$ cat src/rtl/sap_controller.sv
// SAP control sequencer: six-state timing ring plus INIT/HALT, decoding the
// IR opcode into the per-cycle control word for the SAP datapath.
module sap_controller #(
  parameter logic [3:0] OP_LDA = 4'h0,
  parameter logic [3:0] OP_ADD = 4'h1,
  parameter logic [3:0] OP_SUB = 4'h2,
  parameter logic [3:0] OP_OUT = 4'hE,
  parameter logic [3:0] OP_HLT = 4'hF
) (
  input  logic       clk,
  input  logic       clr_n,
  input  logic [3:0] opcode,
  output logic [2:0] t_state,
  output logic       dp_clr,
  output logic       pc_en,
  output logic       pc_inc,
  output logic       mar_en,
  output logic       mar_ld,
  output logic       ram_en,
  output logic       ir_ld,
  output logic       ir_en,
  output logic       acc_ld,
  output logic       acc_en,
  output logic       b_ld,
  output logic       alu_en,
  output logic       sub,
  output logic       out_ld,
  output logic       halt,
  output logic       instr_done
);

  typedef enum logic [2:0] {
    S_INIT = 3'd0,
    S_T1   = 3'd1,
    S_T2   = 3'd2,
    S_T3   = 3'd3,
    S_T4   = 3'd4,
    S_T5   = 3'd5,
    S_T6   = 3'd6,
    S_HALT = 3'd7
  } state_t;

  state_t state_reg;
  state_t state_next;

  always_comb begin
    state_next = S_INIT;
    case (state_reg)
      S_INIT: state_next = S_T1;
      S_T1:   state_next = S_T2;
      S_T2:   state_next = S_T3;
      S_T3:   state_next = S_T4;
      S_T4:   state_next = (opcode == OP_HLT) ? S_HALT : S_T5;
      S_T5:   state_next = S_T6;
      S_T6:   state_next = S_T1;
      S_HALT: state_next = S_HALT;
      default: state_next = S_INIT;
    endcase
  end

  always_ff @(posedge clk or negedge clr_n) begin
    if (!clr_n) begin
      state_reg <= S_INIT;
    end else begin
      state_reg <= state_next;
    end
  end

  assign t_state = state_reg;

  // The address register only acts when mar_en is high, so every state that
  // loads, clears or reads through it raises mar_en alongside.
  always_comb begin
    dp_clr     = 1'b0;
    pc_en      = 1'b0;
    pc_inc     = 1'b0;
    mar_en     = 1'b0;
    mar_ld     = 1'b0;
    ram_en     = 1'b0;
    ir_ld      = 1'b0;
    ir_en      = 1'b0;
    acc_ld     = 1'b0;
    acc_en     = 1'b0;
    b_ld       = 1'b0;
    alu_en     = 1'b0;
    sub        = 1'b0;
    out_ld     = 1'b0;
    halt       = 1'b0;
    instr_done = 1'b0;
    case (state_reg)
      S_INIT: begin
        dp_clr = 1'b1;
        mar_en = 1'b1;
      end
      S_T1: begin
        pc_en  = 1'b1;
        mar_en = 1'b1;
        mar_ld = 1'b1;
      end
      S_T2: pc_inc = 1'b1;
      S_T3: begin
        mar_en = 1'b1;
        ram_en = 1'b1;
        ir_ld  = 1'b1;
      end
      S_T4: begin
        if (opcode == OP_LDA || opcode == OP_ADD || opcode == OP_SUB) begin
          ir_en  = 1'b1;
          mar_en = 1'b1;
          mar_ld = 1'b1;
        end else if (opcode == OP_OUT) begin
          acc_en = 1'b1;
          out_ld = 1'b1;
        end
      end
      S_T5: begin
        if (opcode == OP_LDA) begin
          mar_en = 1'b1;
          ram_en = 1'b1;
          acc_ld = 1'b1;
        end else if (opcode == OP_ADD || opcode == OP_SUB) begin
          mar_en = 1'b1;
          ram_en = 1'b1;
          b_ld   = 1'b1;
          sub    = (opcode == OP_SUB);
        end
      end
      S_T6: begin
        instr_done = 1'b1;
        if (opcode == OP_ADD || opcode == OP_SUB) begin
          alu_en = 1'b1;
          acc_ld = 1'b1;
          sub    = (opcode == OP_SUB);
        end
      end
      S_HALT: halt = 1'b1;
      default: ;
    endcase
  end

endmodule
$ cat config.mk
export PLATFORM = asap7
export DESIGN_NAME = sap_controller
export DESIGN_NICKNAME = d
export VERILOG_FILES = /design/src/rtl/sap_controller.sv
export SDC_FILE = /design/constraint.sdc
export NUM_CORES = 1
export LEC_CHECK = 0
export BUFFER_PORTS_ARGS = -buffer_cell BUFx3_ASAP7_75t_R
export CORE_AREA = 1.5 1.5 5.6 5.8
export CORNER = BC
export CTS_BUF_LIST = BUFx4_ASAP7_75t_R BUFx8_ASAP7_75t_R
export CTS_CLUSTER_SIZE = 40
export DETAILED_ROUTE_END_ITERATION = 8
export DIE_AREA = 0 0 7.1 7.3
export HOLD_SLACK_MARGIN = 6.0
export PLACE_DENSITY = 0.72
export RECOVER_POWER = 50
export SETUP_SLACK_MARGIN = 50.0
export SLEW_MARGIN = 30
export SYNTH_ARGS = -nofsm -noshare
export SYNTH_HDL_FRONTEND = slang
export SYNTH_SLANG_ARGS = --single-unit
$ cat constraint.sdc
# times in ps, capacitances in fF
create_clock -name clk -period 410 [get_ports clk]
set_clock_uncertainty 15 [all_clocks]
set_input_delay 0 -clock clk [delete_from_list [all_inputs] [get_ports clk]]
set_output_delay 0 -clock clk [all_outputs]
set_load 1 [all_outputs]
Word level (Yosys, flattened, before mapping)
Index checks and enable logic that the tools add are counted.
{ "classes": {"reduce_logical": 7, "mux": 26, "n_eq_ne": 11} }
{ "op_table": {"columns": ["operator", "n"], "rows": [
  ["case mux 3 bit (7 select lines)", 1],
  ["two-way mux 1 bit", 19],
  ["== test 3 bit (second input constant)", 4],
  ["== test 4 bit (second input constant)", 2],
  ["case mux 1 bit (2 select lines)", 4],
  ["== test 3 x 2 -> 1 bit (second input constant)", 2],
  ["== test 4 x 1 -> 1 bit (second input constant)", 1],
  ["== test 4 x 2 -> 1 bit (second input constant)", 1],
  ["logical NOT 4 bit", 1],
  ["== test 3 x 1 -> 1 bit (second input constant)", 1],
  ["logical NOT 3 bit", 1],
  ["logical OR 1 bit", 3],
  ["case mux 1 bit (3 select lines)", 1],
  ["OR reduction 3 bit", 1],
  ["two-way mux 2 bit", 1],
  ["OR reduction 2 bit", 1]
]} }
{ "word_totals": {"regBits": 3, "wordCells": 45, "inputBits": 6, "output_inout_bits": 19} }

Logic depth before layout (Yosys ltp)
Gate-level depths: netlist of the first run.
{ "logic_depth": {"ltp_word": 5, "mapped_depth": 4, "mapped_depth_nobuf": 4} }

Least setup slack after synthesis of the first run
Ideal clock, no wire load.
{ "synth_timing": {"path_kind": "register to output", "startpoint": "register state_reg[1], in the netlist t_state[1]", "endpoint": "output port out_ld", "slack_ps": 261.3, "stages_incl_launch_ff": 5, "path_buffers": 2, "t_required_ps": 395.0, "arrival_time_ps": 133.7, "cell_sequence": "DFFASRHQNx1 BUFx6f AND5x2 AND3x1 BUFx2"} }
{ "synth_between": {"elab_chain_cells": 2} }
{ "synth_lines": {"columns": ["item", "line", "rtl"], "rows": [
  ["from (decl)", "43", "state_t state_reg;"],
  ["from (signal assigned)", "65", "state_reg <= state_next;"],
  ["== test 3 bit", null, null],
  ["two-way mux 1 bit", null, null],
  ["to (decl)", "27", "output logic out_ld,"]
]} }
No other way between the ends.

Worst setup path in the final report of the first run
{ "layout_timing": {"startpoint": "register state_reg[2], in the netlist t_state[2]", "endpoint": "output port acc_en"} }
{ "layout_between": {"elab_chain_cells": 2} }
{ "layout_lines": {"columns": ["item", "line", "rtl"], "rows": [
  ["== test 3 bit", "90", "case (state_reg)"],
  ["two-way mux 1 bit", "90", null],
  ["to (decl)", "23", "output logic acc_en,"]
]} }
No other way between the ends.

==> flow_summary.ini, run 1 <==
[place]
pre_cts_ws_ps = 240.4
portBuffers = 24
dpl.hpwl_um = 115.2
place_congestion = 0.4763

[global_route]
grt_pass1_vias = 558
grtUsageTotal = 0.03695
grt_max_degree = 14
grt_pass1_wl_um = 243
grt_overflow = 0

[sta]
setup-tns-final_ps = 0
finalHoldViolations = 0
period_minus_slack_ps = 218.1
setup_viol = 0
slew_viol_final = 0
clock.fmax_mhz = 4585
final.period_utilization = 0.5319
max_slew_margin = 0.7433
whs_ps = 14.46
setup_ws_ps = 191.9
grt_setup_unrepaired = false
tightest_slew_ps = 82.14

[clock_network]
worst_setup_hold_path_clk_slew_ps = 7
cts.repair.resized = 0
cts_tree = done
clock-root-buffer = BUFx4
cts_sinks = 3
cts_buffers = 3
cts_buffer_depth = 2
clk_latency_ps = 33
cts.htree.levels = 1

[power_and_ir_drop]
fin_total_pwr_mw = 0.1689
swShare = 0.3809
clkPwrFrac = 0.169
p_per_area_nw_per_um2 = 17960
p_int_mw = 0.1046
p_seq_frac = 0.247
p_comb_frac = 0.585
leakage_nw = 5.727
p_sw_mw = 0.06434
ir_worst_vdd_uv = 3981

[yosys]
syn-cell-area_um2 = 5.861
ys_ff_latch = 3
yosys_warnings = 1
postSynthAreaPerCell_um2 = 0.1221
ys_seq_area_frac = 0.1940
netlist_instances = 48
synth.distinct_cells = 28

[floorplanning]
die_y_um = 7.300
fp.dieW_um = 7.100
core_um2 = 16.40
io_pins = 25
start_util = 0.3573
rows = 15
dieArea_um2 = 51.83

[drt]
drt-pass1-iter-count = 2
vias = 582
wl_m2_um = 56
routed-wl-m3_um = 63
remaining_drc_errors = 0
totalWireLength_um = 147
wl_per_cell_um = 1.267
top_layer = M5
drt_iter0_drc = 8
m4_length_um = 14
ant_nets = 0
viasPerCell = 5.017

[job]
max_cap_viol_count = 0

[critical_path]
cp.required_ps = 395
cp-start-kind = flip-flop
rrSetupSlack_ps = 204
arrival_ps = 203
reg2reg_depth = 5
r2r_start = t_state[2]$_DFF_PN0_
crit_path_end_kind = output port
critPathMaxFanout = 11
r2r-end = t_state[1]$_DFF_PN0_
critPathKind = flip-flop to output port

[final_layout]
fillers = 112
drive_gt1_frac = 0.6163
largest_reg_flops = 3
register_area_um2 = 1.137
final_nets = 93
layout-area-overhead-vs-synth_pct = 60.45
multi_input_area_um2 = 3.616
diodes = 0

[min_path]
hp-class = input pin to async pin

[outcome]
outcome = complete, no violations
kinds of logic after synthesis:
kind of cell | count (synthesis) | synth area share
and+or+nand+nor | 22 | 0.3980
other | 1 | 0.007463
xor gates and xnor gates | 1 | 0.02985
AOI/OAI and AO/OA | 10 | 0.1990
DFF | 3 | 0.1940
buffers and inverters | 11 | 0.1716
power groups by stage:
| stage | clock [mW] | combinational [mW] | sequential, mW |
|---|---|---|---|
| finish | 0.0285 | 0.0988 | 0.0417 |
| global route | 0.0301 | 0.104 | 0.0426 |
| CTS | 0.0288 | 0.104 | 0.0438 |
| detailed placement | 0 | 0.0960 | 0.0440 |
| global placement | 0 | 0.0957 | 0.0433 |
| floorplan | 0 | 0.0868 | 0.0295 |
how the worst max path moves through the flow:
stage	start	end	slack [ps]	cells past startpoint
floorplan	t_state[1]$_DFF_PN0_	out_ld	261	4
global placement	t_state[2]$_DFF_PN0_	acc_en	243	4
detailed placement	t_state[2]$_DFF_PN0_	acc_en	240	4
CTS	t_state[2]$_DFF_PN0_	acc_en	205	4
global route	t_state[2]$_DFF_PN0_	acc_en	186	4
finish	t_state[2]$_DFF_PN0_	acc_en	192	4
per-stage QoR:
stage	instances	cell area (um^2)	utilization
global route	116	9.404	0.5733
floorplan	50	5.949	-
global placement	100	8.296	0.5058
detailed placement	100	8.296	0.5058
CTS	116	9.579	0.5840
finish	116	9.404	0.5733
layout make-up:
| class | count | share of cell area |
|---|---|---|
| clock buffer | 4 | 0.04341 |
| sequential | 3 | 0.1209 |
| multi-input combinational | 33 | 0.3845 |
| inverter | 7 | 0.03411 |
| tie | 3 | 0.01395 |
| timing repair buffer | 36 | 0.3101 |
| tap | 30 | 0.09302 |
layer usage:
layer | GRT usage | vias up
M1 | - | 236
M2 | 0.07649 | 292
M3 | 0.06305 | 40
M4 | 0.01865 | 14
M5 | 0.02460 | 0
M6 | 0 | 0
M7 | 0 | -
cells in the final DEF (no fill, tap or decap), types with 2 or more instances in the layout:
| cell type | count |
|---|---|
| BUFx4 | 4 |
| AND3x1 | 6 |
| OR2x2 | 2 |
| AND2x2 | 2 |
| AO21x1 | 2 |
| DFFASRHQNx1 | 3 |
| BUFx2 | 16 |
| OR3x1 | 3 |
| AOI211x1 | 2 |
| BUFx3 | 20 |
| INVx1 | 6 |
| NOR2x1 | 2 |
| OA21x2 | 3 |
| TIEHIx1 | 3 |
critical path, stage by stage, from the launching register on:
cell and delay, ps:
DFFASRHQNx1 68, INVx1 33, AND5x2 33, AND3x1 21, BUFx3 14
cells in the mapped netlist (all sizes together):
| cell | instances | area share |
|---|---|---|
| INV | 7 | 0.065 |
| AND3 | 6 | 0.090 |
| BUF | 4 | 0.11 |
| AO21 | 3 | 0.047 |
| DFFASRHQN | 3 | 0.19 |
| NOR2 | 3 | 0.055 |
| OA21 | 3 | 0.052 |
| OR2 | 3 | 0.050 |
| OR3 | 3 | 0.045 |
| AND2 | 2 | 0.040 |
| AOI211 | 2 | 0.060 |
| AND4 | 1 | 0.017 |
| AND5 | 1 | 0.050 |
| AO32 | 1 | 0.020 |
| NAND2 | 1 | 0.015 |
| OA211 | 1 | 0.020 |
| OR4 | 1 | 0.017 |
| OR5 | 1 | 0.020 |
| TIEHI | 1 | 0.0075 |
| XNOR2 | 1 | 0.030 |
repair_timing:
action	4_1_cts	5_1_grt
setup buffers	0	0
hold buffers	12	0
hold endpoints to repair	4	0
(Power assumes the default switching activity.)
==> run 2: changes to the inputs <==
ABC_AREA = 1   (was unset)
PLACE_DENSITY = 0.78   (was 0.72)
clock period = 190 ps   (was 410 ps; I/O delays follow)
==> run 2 against run 1 <==
Net effect:
- setup slack got worse by 180 ps
- global-route usage increased by 0.88 points
- sequential cell count unchanged
- critical endpoint is now out_ld
==> flow_summary.ini, run 2 <==
[drt]
vias = 658
viasPerCell = 4.874
top_layer = M5
drt-pass1-iter-count = 2
routed-wl-m3_um = 102
totalWireLength_um = 184
drt_iter0_drc = 1
wl_m2_um = 59
remaining_drc_errors = 0
m4_length_um = 10
ant_nets = 0
wl_per_cell_um = 1.363

[yosys]
ys_seq_area_frac = 0.1789
synth.most_common_cell = NOR2x1
yosys.area.top_type_share = 0.1789
postSynthAreaPerCell_um2 = 0.1177
ys_ff_latch = 3
netlist_instances = 54
synth.distinct_cells = 21
yosys_most_used_dff = DFFASRHQNx1
synth_top_area_cell = NOR2x1
syn-cell-area_um2 = 6.357
yosys_warnings = 1
synthTopCellsByCount = 13 x NOR2x1, 8 x NAND2x1, 5 x NAND2x2
synth_area_leaders = NOR2x1 18%, DFFASRHQNx1 18%, NAND2x2 11%, NAND2x1 11%, NOR2x2 4.6%
synthArstFlopShare = 1.000

[global_route]
grtUsageTotal = 0.04571
grt_max_degree = 10
grt_overflow = 0
grt_pass1_wl_um = 295
grt_pass1_vias = 648

[critical_path]
cp-start-kind = flip-flop
arrival_ps = 164
crit_path_max_incr_delay_ps = 38
cp.required_ps = 175
critPathSlowestCell = DFFASRHQNx1
r2r_start = t_state[1]$_DFF_PN0_
cp-startpoint = t_state[2]$_DFF_PN0_
crit_path_end_kind = output port
critPathMaxFanout = 4
path_cells = BUFx2, NOR2x2, NAND2x2, INVx4, NAND2x2, NOR2x2, BUFx3
critPathKind = flip-flop to output port

[sta]
slew_viol_final = 0
tightest_slew_ps = 39.46
period_minus_slack_ps = 179.4
setup_viol = 0
grt_setup_unrepaired = true
finalHoldViolations = 0
setup_ws_ps = 10.59
clock.fmax_mhz = 5574
setup-tns-final_ps = 0
final.period_utilization = 0.9443
max_slew_margin = 0.8767

[min_path]
hp-class = input pin to flip-flop
min_from = opcode[2]

[outcome]
outcome = complete, no violations

[floorplanning]
rows = 15
start_util = 0.3876
core_um2 = 16.40
fp.dieW_um = 7.100
die_y_um = 7.300
io_pins = 25
dieArea_um2 = 51.83

[final_layout]
drive_gt1_frac = 0.6381
layout_common_cells = 30 x BUFx3, 16 x BUFx2, 13 x NOR2x1, 7 x NAND2x2, 6 x NAND2x1
final_nets = 112
largest_reg_flops = 3
final_common_cell = BUFx3
diodes = 0
layout-area-overhead-vs-synth_pct = 79.36

[power_and_ir_drop]
leakage_nw = 7.254
p_per_area_nw_per_um2 = 41250
ir_worst_vdd_uv = 11590

[clock_network]
cts_tree = done
cts_buffer_depth = 2
clk_latency_ps = 33
worst_setup_hold_path_clk_slew_ps = 8
cts.htree.levels = 1
cts_sinks = 3
cts_buffers = 3
clock-root-buffer = BUFx4

[place]
dpl.hpwl_um = 130.3
place_congestion = 0.5062
pre_cts_ws_ps = 28.79
portBuffers = 24

[job]
max_cap_viol_count = 0
-- run 2: cell count changes in the layout (fill, tap and decap cells not counted), moves of 3 or more --
cell	before	now
NAND2x2	0	7
NOR2x1	2	13
OR3x1	3	0
BUFx3	20	30
AND3x1	6	1
INVx1	6	3
NAND2x1	1	6
-- run 2: critical path: cells and delay by family (launching register included) --
family / cells / cell delay [ps]
simple gates: 4 / 47
buf+inv: 3 / 45
flops: 1 / 38
-- run 2: per-layer routing --
metal,vias up,GRT usage
M1,264,-
M2,339,0.07849
M3,36,0.1053
M4,19,0.008110
M5,0,0.02884
M6,0,0
M7,-,0
-- run 2: per-stage QoR --
step / hold slack, ps / instance area, um^2 / std cells / util / power (mW)
2_1_floorplan: -31.90 / 6.444 / 56 / - / 0.2640
4_1_cts: 8.759 / 11.39 / 133 / 0.6942 / 0.4695
3_3_place_gp: -22.02 / 9.317 / 110 / 0.5680 / 0.3481
6_report: 9.447 / 11.40 / 135 / 0.6951 / 0.4703
5_1_grt: 11.10 / 11.40 / 135 / 0.6951 / 0.4865
3_5_place_dp: -21.74 / 9.317 / 110 / 0.5680 / 0.3492
-- run 2: where the power goes --
group / internal, mW / switching, mW
clock network: 0.0496 / 0.0137
logic: 0.173 / 0.179
registers: 0.0429 / 0.0122
total: 0.265 / 0.205
-- run 2: cell families (layout without fill, tap and decap cells) --
| family | Yosys count | in the layout | share of synthesized area |
|---|---|---|---|
| compound gates | 9 | 9 | 0.1583 |
| buf+inv | 9 | 58 | 0.1216 |
| flops | 3 | 3 | 0.1789 |
| other cells | 1 | 3 | 0.006881 |
| simple gates | 32 | 32 | 0.5344 |
-- run 2: final cells by class --
class / instances / area [um^2]
clock buffers: 4 / 0.4082
fillers: 101 / 5.001
inverters: 7 / 0.4957
multi-input cells: 41 / 4.418
flip-flops and latches: 3 / 1.137
well taps: 30 / 0.8748
tie cells: 3 / 0.1312
repair buffers: 47 / 3.937
-- run 2: what timing repair did --
action,CTS,global route
endpoints found under the setup margin,18,18
hold endpoints to repair,4,0
pin swaps,5,2
resized for setup,2,3
setup buffers,7,2
hold buffers,12,0
-- run 2: worst paths after layout --
check                      depth (start not counted)  slack, ps                   end
max                                                7         11                out_ld
min                                                7          9  t_state[1]$_DFF_PN0_
max reg2reg                                        6         26  t_state[1]$_DFF_PN0_
min reg2reg                                        2         49  t_state[2]$_DFF_PN0_
max in group asynchronous                          7        134  t_state[2]$_DFF_PN0_
min in group asynchronous                          7         14  t_state[0]$_DFF_PN0_
